==> config.mk <==
export PLATFORM = ihp-sg13g2
export DESIGN_NAME = fp_mul_pipe
export DESIGN_NICKNAME = d
export VERILOG_FILES = /design/src/rtl/fp_mul_pipe.sv
export SDC_FILE = /design/constraint.sdc
export NUM_CORES = 2
export LEC_CHECK = 0
export BUFFER_PORTS_ARGS = -buffer_cell sg13g2_buf_2
export CAP_MARGIN = 20
export CORE_UTILIZATION = 63
export CTS_CLUSTER_DIAMETER = 100
export CTS_CLUSTER_SIZE = 6
export DETAILED_ROUTE_END_ITERATION = 8
export PLACE_DENSITY = 0.8
export SLEW_MARGIN = 0
export SYNTH_ARGS = -nofsm -noshare
export SYNTH_HDL_FRONTEND = slang
export SYNTH_SLANG_ARGS = --single-unit
export TNS_END_PERCENT = 100
==> constraint.sdc <==
create_clock -name clk -period 5 [get_ports clk]
set_input_delay 0.75 -clock clk [delete_from_list [all_inputs] [get_ports clk]]
set_output_delay 0.75 -clock clk [all_outputs]
set_load 0.02 [all_outputs]
==> src/rtl/fp_mul_pipe.sv <==
// Pipelined floating-point multiplier with generic exponent/fraction widths,
// flush-to-zero subnormals, five rounding modes and a valid/ready handshake.
module fp_mul_pipe #(
    parameter int EXP_W  = 8,
    parameter int FRC_W  = 23,
    parameter int STAGES = 3,
    parameter int TAG_W  = 4
) (
    input  logic                   clk,
    input  logic                   rst,
    input  logic                   in_valid,
    output logic                   in_ready,
    input  logic [EXP_W+FRC_W:0]   fp_X,
    input  logic [EXP_W+FRC_W:0]   fp_Y,
    input  logic [2:0]             r_mode,
    input  logic [TAG_W-1:0]       in_tag,
    output logic                   out_valid,
    input  logic                   out_ready,
    output logic [EXP_W+FRC_W:0]   fp_Z,
    output logic [TAG_W-1:0]       out_tag,
    output logic                   ovrf,
    output logic                   udrf,
    output logic                   zer,
    output logic                   inf,
    output logic                   nan
);
    localparam int W  = 1 + EXP_W + FRC_W;
    localparam int PW = 2 * FRC_W + 2;
    localparam int EW = EXP_W + 2;
    localparam logic signed [EW-1:0] BIAS = EW'((1 << (EXP_W - 1)) - 1);
    localparam logic signed [EW-1:0] EMAX = EW'((1 << EXP_W) - 1);

    function automatic logic round_inc(input logic [2:0] rm, input logic sgn,
                                       input logic lsb, input logic g, input logic s);
        case (rm)
            3'b001:  round_inc = 1'b0;
            3'b010:  round_inc = sgn & (g | s);
            3'b011:  round_inc = ~sgn & (g | s);
            3'b100:  round_inc = g;
            default: round_inc = g & (s | lsb);
        endcase
    endfunction

    // Returns {ovrf, udrf, word}; out-of-range exponents saturate to inf or signed zero.
    function automatic logic [W+1:0] saturate(input logic signed [EW-1:0] e, input logic sgn,
                                              input logic [FRC_W-1:0] frac);
        if (!e[EW-1] && e >= EMAX)
            saturate = {2'b10, sgn, {EXP_W{1'b1}}, {FRC_W{1'b0}}};
        else if (e[EW-1] || e == '0)
            saturate = {2'b01, sgn, {(EXP_W + FRC_W){1'b0}}};
        else
            saturate = {2'b00, sgn, e[EXP_W-1:0], frac};
    endfunction

    logic en;
    assign en       = !out_valid || out_ready;
    assign in_ready = en;

    // ---- operand boundary (registered only in the 4-stage build)
    logic [W-1:0]     x_p0, y_p0;
    logic [2:0]       rm_p0;
    logic [TAG_W-1:0] tag_p0;
    logic             vld_p0;

    generate
        if (STAGES >= 4) begin : g_p0_reg
            always_ff @(posedge clk) begin
                if (rst)     vld_p0 <= 1'b0;
                else if (en) vld_p0 <= in_valid;
            end
            always_ff @(posedge clk) begin
                if (en && in_valid) begin
                    x_p0   <= fp_X;
                    y_p0   <= fp_Y;
                    rm_p0  <= r_mode;
                    tag_p0 <= in_tag;
                end
            end
        end else begin : g_p0_wire
            assign vld_p0 = in_valid;
            assign x_p0   = fp_X;
            assign y_p0   = fp_Y;
            assign rm_p0  = r_mode;
            assign tag_p0 = in_tag;
        end
    endgenerate

    logic [EXP_W-1:0]       ex_a, ey_a;
    logic [FRC_W-1:0]       fx_a, fy_a;
    logic                   xz_a, yz_a, xi_a, yi_a, xn_a, yn_a;
    logic                   sgn_a, nan_a, inf_a, zer_a;
    logic signed [EW-1:0]   esum_a;
    logic [PW-1:0]          prod_a;

    always_comb begin
        ex_a   = x_p0[W-2:FRC_W];
        ey_a   = y_p0[W-2:FRC_W];
        fx_a   = x_p0[FRC_W-1:0];
        fy_a   = y_p0[FRC_W-1:0];
        xz_a   = (ex_a == '0);
        yz_a   = (ey_a == '0);
        xi_a   = (ex_a == '1) && (fx_a == '0);
        yi_a   = (ey_a == '1) && (fy_a == '0);
        xn_a   = (ex_a == '1) && (fx_a != '0);
        yn_a   = (ey_a == '1) && (fy_a != '0);
        sgn_a  = x_p0[W-1] ^ y_p0[W-1];
        nan_a  = xn_a || yn_a || (xi_a && yz_a) || (yi_a && xz_a);
        inf_a  = xi_a || yi_a;
        zer_a  = xz_a || yz_a;
        esum_a = $signed({2'b00, ex_a}) + $signed({2'b00, ey_a}) - BIAS;
        prod_a = PW'({1'b1, fx_a}) * PW'({1'b1, fy_a});
    end

    // ---- product boundary
    logic                   sgn_p1, nan_p1, inf_p1, zer_p1, vld_p1;
    logic signed [EW-1:0]   esum_p1;
    logic [PW-1:0]          prod_p1;
    logic [2:0]             rm_p1;
    logic [TAG_W-1:0]       tag_p1;

    generate
        if (STAGES >= 3) begin : g_p1_reg
            always_ff @(posedge clk) begin
                if (rst)     vld_p1 <= 1'b0;
                else if (en) vld_p1 <= vld_p0;
            end
            always_ff @(posedge clk) begin
                if (en && vld_p0) begin
                    sgn_p1  <= sgn_a;
                    nan_p1  <= nan_a;
                    inf_p1  <= inf_a;
                    zer_p1  <= zer_a;
                    esum_p1 <= esum_a;
                    prod_p1 <= prod_a;
                    rm_p1   <= rm_p0;
                    tag_p1  <= tag_p0;
                end
            end
        end else begin : g_p1_wire
            assign vld_p1  = vld_p0;
            assign sgn_p1  = sgn_a;
            assign nan_p1  = nan_a;
            assign inf_p1  = inf_a;
            assign zer_p1  = zer_a;
            assign esum_p1 = esum_a;
            assign prod_p1 = prod_a;
            assign rm_p1   = rm_p0;
            assign tag_p1  = tag_p0;
        end
    endgenerate

    logic                   norm_n_b, guard_b, sticky_b;
    logic [PW-2:0]          shifted_b;
    logic [FRC_W-1:0]       frac_b;
    logic signed [EW-1:0]   exp_b;

    // The product of two hidden-one mantissas is in [1,4); drop the leading one.
    always_comb begin
        norm_n_b  = prod_p1[PW-1];
        shifted_b = norm_n_b ? prod_p1[PW-2:0] : {prod_p1[PW-3:0], 1'b0};
        frac_b    = shifted_b[PW-2 -: FRC_W];
        guard_b   = shifted_b[PW-2-FRC_W];
        sticky_b  = |shifted_b[PW-3-FRC_W:0];
        exp_b     = esum_p1 + $signed({{(EW-1){1'b0}}, norm_n_b});
    end

    // ---- normalise boundary
    logic                   sgn_p2, nan_p2, inf_p2, zer_p2, vld_p2;
    logic                   guard_p2, sticky_p2;
    logic signed [EW-1:0]   exp_p2;
    logic [FRC_W-1:0]       frac_p2;
    logic [2:0]             rm_p2;
    logic [TAG_W-1:0]       tag_p2;

    generate
        if (STAGES >= 2) begin : g_p2_reg
            always_ff @(posedge clk) begin
                if (rst)     vld_p2 <= 1'b0;
                else if (en) vld_p2 <= vld_p1;
            end
            always_ff @(posedge clk) begin
                if (en && vld_p1) begin
                    sgn_p2    <= sgn_p1;
                    nan_p2    <= nan_p1;
                    inf_p2    <= inf_p1;
                    zer_p2    <= zer_p1;
                    guard_p2  <= guard_b;
                    sticky_p2 <= sticky_b;
                    exp_p2    <= exp_b;
                    frac_p2   <= frac_b;
                    rm_p2     <= rm_p1;
                    tag_p2    <= tag_p1;
                end
            end
        end else begin : g_p2_wire
            assign vld_p2    = vld_p1;
            assign sgn_p2    = sgn_p1;
            assign nan_p2    = nan_p1;
            assign inf_p2    = inf_p1;
            assign zer_p2    = zer_p1;
            assign guard_p2  = guard_b;
            assign sticky_p2 = sticky_b;
            assign exp_p2    = exp_b;
            assign frac_p2   = frac_b;
            assign rm_p2     = rm_p1;
            assign tag_p2    = tag_p1;
        end
    endgenerate

    logic                   inc_c;
    logic [FRC_W:0]         frac_r_c;
    logic signed [EW-1:0]   exp_c;
    logic [W+1:0]           sat_c;
    logic [W-1:0]           z_c;
    logic                   ovrf_c, udrf_c, zer_c, inf_c, nan_c;

    // Rounding carry-out leaves an all-zero fraction, so only the exponent bumps.
    always_comb begin
        inc_c    = round_inc(rm_p2, sgn_p2, frac_p2[0], guard_p2, sticky_p2);
        frac_r_c = {1'b0, frac_p2} + {{FRC_W{1'b0}}, inc_c};
        exp_c    = exp_p2 + $signed({{(EW-1){1'b0}}, frac_r_c[FRC_W]});
        sat_c    = saturate(exp_c, sgn_p2, frac_r_c[FRC_W-1:0]);
        z_c      = sat_c[W-1:0];
        ovrf_c   = sat_c[W+1];
        udrf_c   = sat_c[W];
        inf_c    = sat_c[W+1];
        zer_c    = sat_c[W];
        nan_c    = 1'b0;
        if (nan_p2) begin
            z_c    = {1'b0, {EXP_W{1'b1}}, 1'b1, {(FRC_W-1){1'b0}}};
            {ovrf_c, udrf_c, zer_c, inf_c, nan_c} = 5'b00001;
        end else if (inf_p2) begin
            z_c    = {sgn_p2, {EXP_W{1'b1}}, {FRC_W{1'b0}}};
            {ovrf_c, udrf_c, zer_c, inf_c, nan_c} = 5'b00010;
        end else if (zer_p2) begin
            z_c    = {sgn_p2, {(EXP_W + FRC_W){1'b0}}};
            {ovrf_c, udrf_c, zer_c, inf_c, nan_c} = 5'b00100;
        end
    end

    // ---- result boundary
    always_ff @(posedge clk) begin
        if (rst) begin
            out_valid <= 1'b0;
            fp_Z      <= '0;
            out_tag   <= '0;
            {ovrf, udrf, zer, inf, nan} <= 5'b00000;
        end else if (en) begin
            out_valid <= vld_p2;
            if (vld_p2) begin
                fp_Z    <= z_c;
                out_tag <= tag_p2;
                {ovrf, udrf, zer, inf, nan} <= {ovrf_c, udrf_c, zer_c, inf_c, nan_c};
            end
        end
    end

endmodule

After elaboration in Yosys (flattened, before gate mapping)
Cells that the tools add are included.
{"block": "totals", "ff_bits": 159, "latchBits": 0, "ram_bits": 0, "romBits": 0, "input_bits": 75, "out_inout_bits": 43, "wordCells": 94, "mem_count": 0}
{"block": "op_classes", "addsub": 5, "mul": 1, "div": 0, "n_lt_le_gt_ge": 1, "eq_ne": 6, "n_shift": 0, "mux": 19, "bitwise_logic": 7, "n_reduce_logical": 27}
{"cell": "32-bit two-way mux", "n": 3}
{"cell": "24-bit by 24-bit multiplier with 48-bit output", "n": 1}
{"cell": "47-bit two-way mux", "n": 1}
{"cell": "23-bit zero test", "n": 2}
{"cell": "23-bit nonzero test", "n": 2}
{"cell": "34-bit two-way mux", "n": 1}
{"cell": "33-bit two-way mux", "n": 1}
{"cell": "23-bit by 1-bit adder with 24-bit output", "n": 1}
{"cell": "23-bit OR reduction", "n": 1}
{"cell": "10-bit by 2-bit adder with 10-bit output", "n": 2}
{"cell": "8-bit == test (second input constant)", "n": 2}
{"cell": "8-bit zero test", "n": 2}
{"cell": "1-bit two-way mux", "n": 12}
{"cell": "10-bit by 9-bit greater-or-equal comparator with 1-bit output (second input constant)", "n": 1}
{"cell": "10-bit zero test", "n": 1}
{"cell": "9-bit by 7-bit subtractor with 10-bit output (second input constant)", "n": 1}
{"cell": "8-bit by 8-bit adder with 9-bit output", "n": 1}
{"cell": "1-bit logical AND", "n": 9}
{"cell": "1-bit logical OR", "n": 7}
{"cell": "3-bit by 2-bit == test with 1-bit output (second input constant)", "n": 2}
{"cell": "1-bit case mux with 4 select lines", "n": 1}
{"cell": "1-bit bitwise AND", "n": 3}
{"cell": "3-bit by 1-bit == test with 1-bit output (second input constant)", "n": 1}
{"cell": "3-bit == test (second input constant)", "n": 1}
{"cell": "5 further kinds", "n": 7}

Depth between registers and ports, before layout
{"block": "logic_depth", "word_depth": 12, "depth_mapped": 39, "mapped_depth_nobuf": 27}

Worst setup path before layout
Ideal clock, no wire load.
{"block": "synth_timing", "path_type": "input-to-reg", "startpoint": "in fp_X[0]", "endpoint": "reg prod_p1[47]", "setup_ps": 128, "arrival_time_ps": 4548, "t_required_ps": 4872, "setup_slack_ps": 325, "stages": 37, "path_buffers": 10, "path_cell_list": "buf_2 > buf_8 > and2_1 > buf_1 > and3_1 > buf_1 > xnor2_1 > xnor2_1 > xnor2_1 > a21oi_1 > mux2_1 > buf_1 > xor2_1 > nor4_1 > nor4_1 > and3_1 > buf_1 > or2_1 > xnor2_1 > buf_2 > xor2_1 > nor4_1 > a22oi_1 > o21ai_1 > nand4_1 > nand3b_1 > buf_2 > a221oi_1 > buf_4 > o21ai_1 > a22oi_1 > buf_4 > o21ai_1 > a21oi_2 > nor4_2 > o21ai_1 > a22oi_1"}
{"block": "synth_between", "elab_chain_len": 1}
{"element": "start: declaration", "line": "13", "source": "input logic [EXP_W+FRC_W:0] fp_X,"}
{"element": "24-bit by 24-bit multiplier with 48-bit output", "line": "111", "source": "prod_a = PW'({1'b1, fx_a}) * PW'({1'b1, fy_a});"}
{"element": "end signal: assignment", "line": "134", "source": "prod_p1 <= prod_a;"}
{"element": "end: declaration", "line": "117", "source": "logic [PW-1:0] prod_p1;"}
No other way between the ends.
A chain may end at the register's enable or synchronous reset.

Final worst setup path
{"block": "layout_timing", "startpoint": "in fp_X[6]", "endpoint": "reg prod_p1[44]"}
Same word-level chain as after synthesis.

==> out/metrics.csv <==
metric,value,unit
status,"finished, violations left",
failing checks,fanout limit,
final worst-path cycle share,97.7,%
pins over their fanout limit,1,
dpl hpwl,128,mm
Hold Buf Count CTS,0,
DRT Metal2 WL,78.7,mm
CTS tree,built,
nets,7314,
first-pass GRT wire length,246,mm
Worst Path Max Fanout,8,
Hold Startpoint,prod_p1[46],
crit path time final,4.89,ns
Metal3 wire length,68.3,mm
die area,129000,um2
share of layout cells above drive strength 1,8.04,%
Final ANT Viol Nets,0,
"most common cell after layout, fill and taps aside",buf_1,
Worst path max stage delay,0.21,ns
gr usage total,15.2,%
synthesized area,66000,um2
critical path required time,5.16,ns
RePlAce Congestion,0.505,
pin count of the biggest net entering global routing,17,
first-pass detailed-route iteration total,5,
Relative slew margins,85.3,%
Post-Layout Inst Area,78900,um2
Iteration-0 DRC Markers,3640,
final wirelength,163,mm
reg2reg end,fp_Z[6],
CTS root buf,buf_16,
R2R Setup Slk,0.45,ns
r2r startpoint,rm_p2[0],
placed cell count,6983,
GRT overflow,0,
total number of vias,45000,
H-tree depth,5,
crit path DAT,5.05,ns
max-slew violation count,0,
highest-count cells in the layout ignoring fill and taps,"buf_1 (1273), nand2_1 (961), xnor2_1 (750), o21ai_1 (640), nor2_1 (419)",
number of tap instances,0,
fmax,205,MHz
clock sinks,159,
CP Launch Type,input port,
cell mode on critical path,o21ai_1,
IO Count,118,
CTS Buffer Depth,3,
Max-Cap Viols,0,
initial antenna violation count,0,
crit path capture type,register,
Core Footprint,104000,um2
n_diodes,0,
Worst Skew,0.0124,ns
syn_area_per_cell,11.1,um2
final setup vio count,0,
"Slowest-stage cell, CP",xor2_1,
Final Hold Slack,0.283,ns
Critical path buffers and inverters,5,
Crit Path Category,in2reg,
YS warnings,1,
worst reg2reg path depth,27,
Slew @ Worst Pin,0.369,ns
clock-pin slew on the worst setup and hold paths,0.02,ns
Initial Util,63.6,%
sequential fraction of the synthesis area,11.8,%
Placement Rows,85,
Die Span Y,359,um
Multi-input gate area,52000,um2
Hold WC Path Type,reg2reg,
P&R area growth vs syn,19.5,%
cells after synthesis,5960,
Metal4 Wirelength,15.4,mm
post-synth cell types,35,
CTS Buf Count,49,
Register Area,7790,um2
Die Span X,359,um
Final Hold Vio Count,0,
post-DR wirelength/cell,22.5,um
kind of cell adding the most delay to the critical path,compound AO/OA/AOI/OAI gates,
drt via density,6.22,
Yosys reg bits,159,
vias in the first global route,40000,
fin cells,7238,
clock latency on the worst-skew pair,0.29,ns
Worst Hold Depth,2,
number of port buffers,117,
Hold Path End,prod_p1[46],
Fillers,4838,
Most used DFF post-synth,dfrbpq_1,
placed cell area,73600,um2
remaining routing DRC violations,0,
==> cells by family after synthesis <==
logic type / after synthesis / share of synthesized area, %
AO/OA/AOI/OAI: 1427 / 21.4
XOR/XNOR: 1043 / 22.9
buffers and inverters: 768 / 10.1
flip-flops: 159 / 11.8
multiplexers: 80 / 2.20
other: 1 / 0.0110
AND/OR/NAND/NOR: 2482 / 31.5
==> flip-flops by register name, summed over array words and instances (netlist names), 3 cells and up <==
register	cells
frac_p2	23
tag_p2	4
rm_p2	3
out_tag	4
tag_p1	4
exp_p2	10
esum_p1	10
rm_p1	3
prod_p1	48
fp_Z	32
==> worst reg2reg max path, delay by kind of cell, from the launching register on <==
family,cells,stage delay (ns)
and+or+nand+nor,21,3.48
AOI/OAI and AO/OA,4,0.54
buffers and inverters,2,0.23
DFF,1,0.20
==> worst max-delay path by stage <==
stage / from / end / slack [ns] / depth (start not counted)
finish: fp_X[6] / prod_p1[44] / 0.11 / 32
global route: fp_X[6] / prod_p1[47] / -0.27 / 32
CTS: fp_X[8] / prod_p1[35] / 0.08 / 33
detailed placement: fp_X[8] / prod_p1[35] / -0.22 / 33
global placement: fp_X[6] / prod_p1[35] / -0.01 / 33
floorplan: fp_X[0] / prod_p1[47] / 0.32 / 37
==> routing by layer <==
metal	global-route usage [%]	up-vias	share of wire (%)
Metal5	0	-	0.22
Metal4	0.666	51	9.5
Metal3	23.7	2582	42
Metal2	37.9	20000	48
Metal1	-	22300	-
==> final cells by class <==
cell class,count,area share [%]
clock buffer,49,2.82
clock inverter,1,0.00690
inverter,139,0.964
multi-input combinational,5032,66.0
sequential,159,9.88
tie,159,1.46
timing repair buffer,1699,18.9
==> cells in the mapped netlist, types with 4 or more instances <==
library cell    n  area, um2
a21oi_1       407       3690
nor2_1        427       3100
inv_1         139        757
nor4_1         43        468
a22oi_1       171       1860
a221oi_1       74       1070
buf_1         403       2920
nand2b_1      136       1230
xor2_1        293       4250
nor3_1         88        798
or3_1          25        318
mux2_1         80       1450
nand4_1       102       1110
nand3b_1       46        584
or2_1         151       1370
nor2b_1        75        680
and2_1        194       1760
buf_2         120       1090
o21ai_1       640       5810
a21o_1        132       1680
and3_1         36        457
buf_4          69       1000
dfrbpq_1      159       7790
and4_1         18        261
or4_1          11        160
nand2_1       990       7190
xnor2_1       750      10900
nand2_2         4       43.5
buf_8          37        873
nand3_1       130       1180
==> timing repair <==
action,CTS,global route
setup buffers,0,210
gates resized for setup,0,263
endpoints found under the setup margin,0,15
==> per-stage QoR <==
step | setup WS, ns | setup TNS (ns) | utilization [%]
floorplan | 0.325 | 0 | -
global placement | -0.0117 | -0.0117 | 71.0
detailed placement | -0.216 | -1.46 | 71.0
CTS | 0.0771 | 0 | 73.1
global route | -0.269 | -1.99 | 76.0
finish | 0.114 | 0 | 76.0
Power is not shown: default switching activity piles up to over one toggle a cycle in this logic, so the estimate is an artifact.
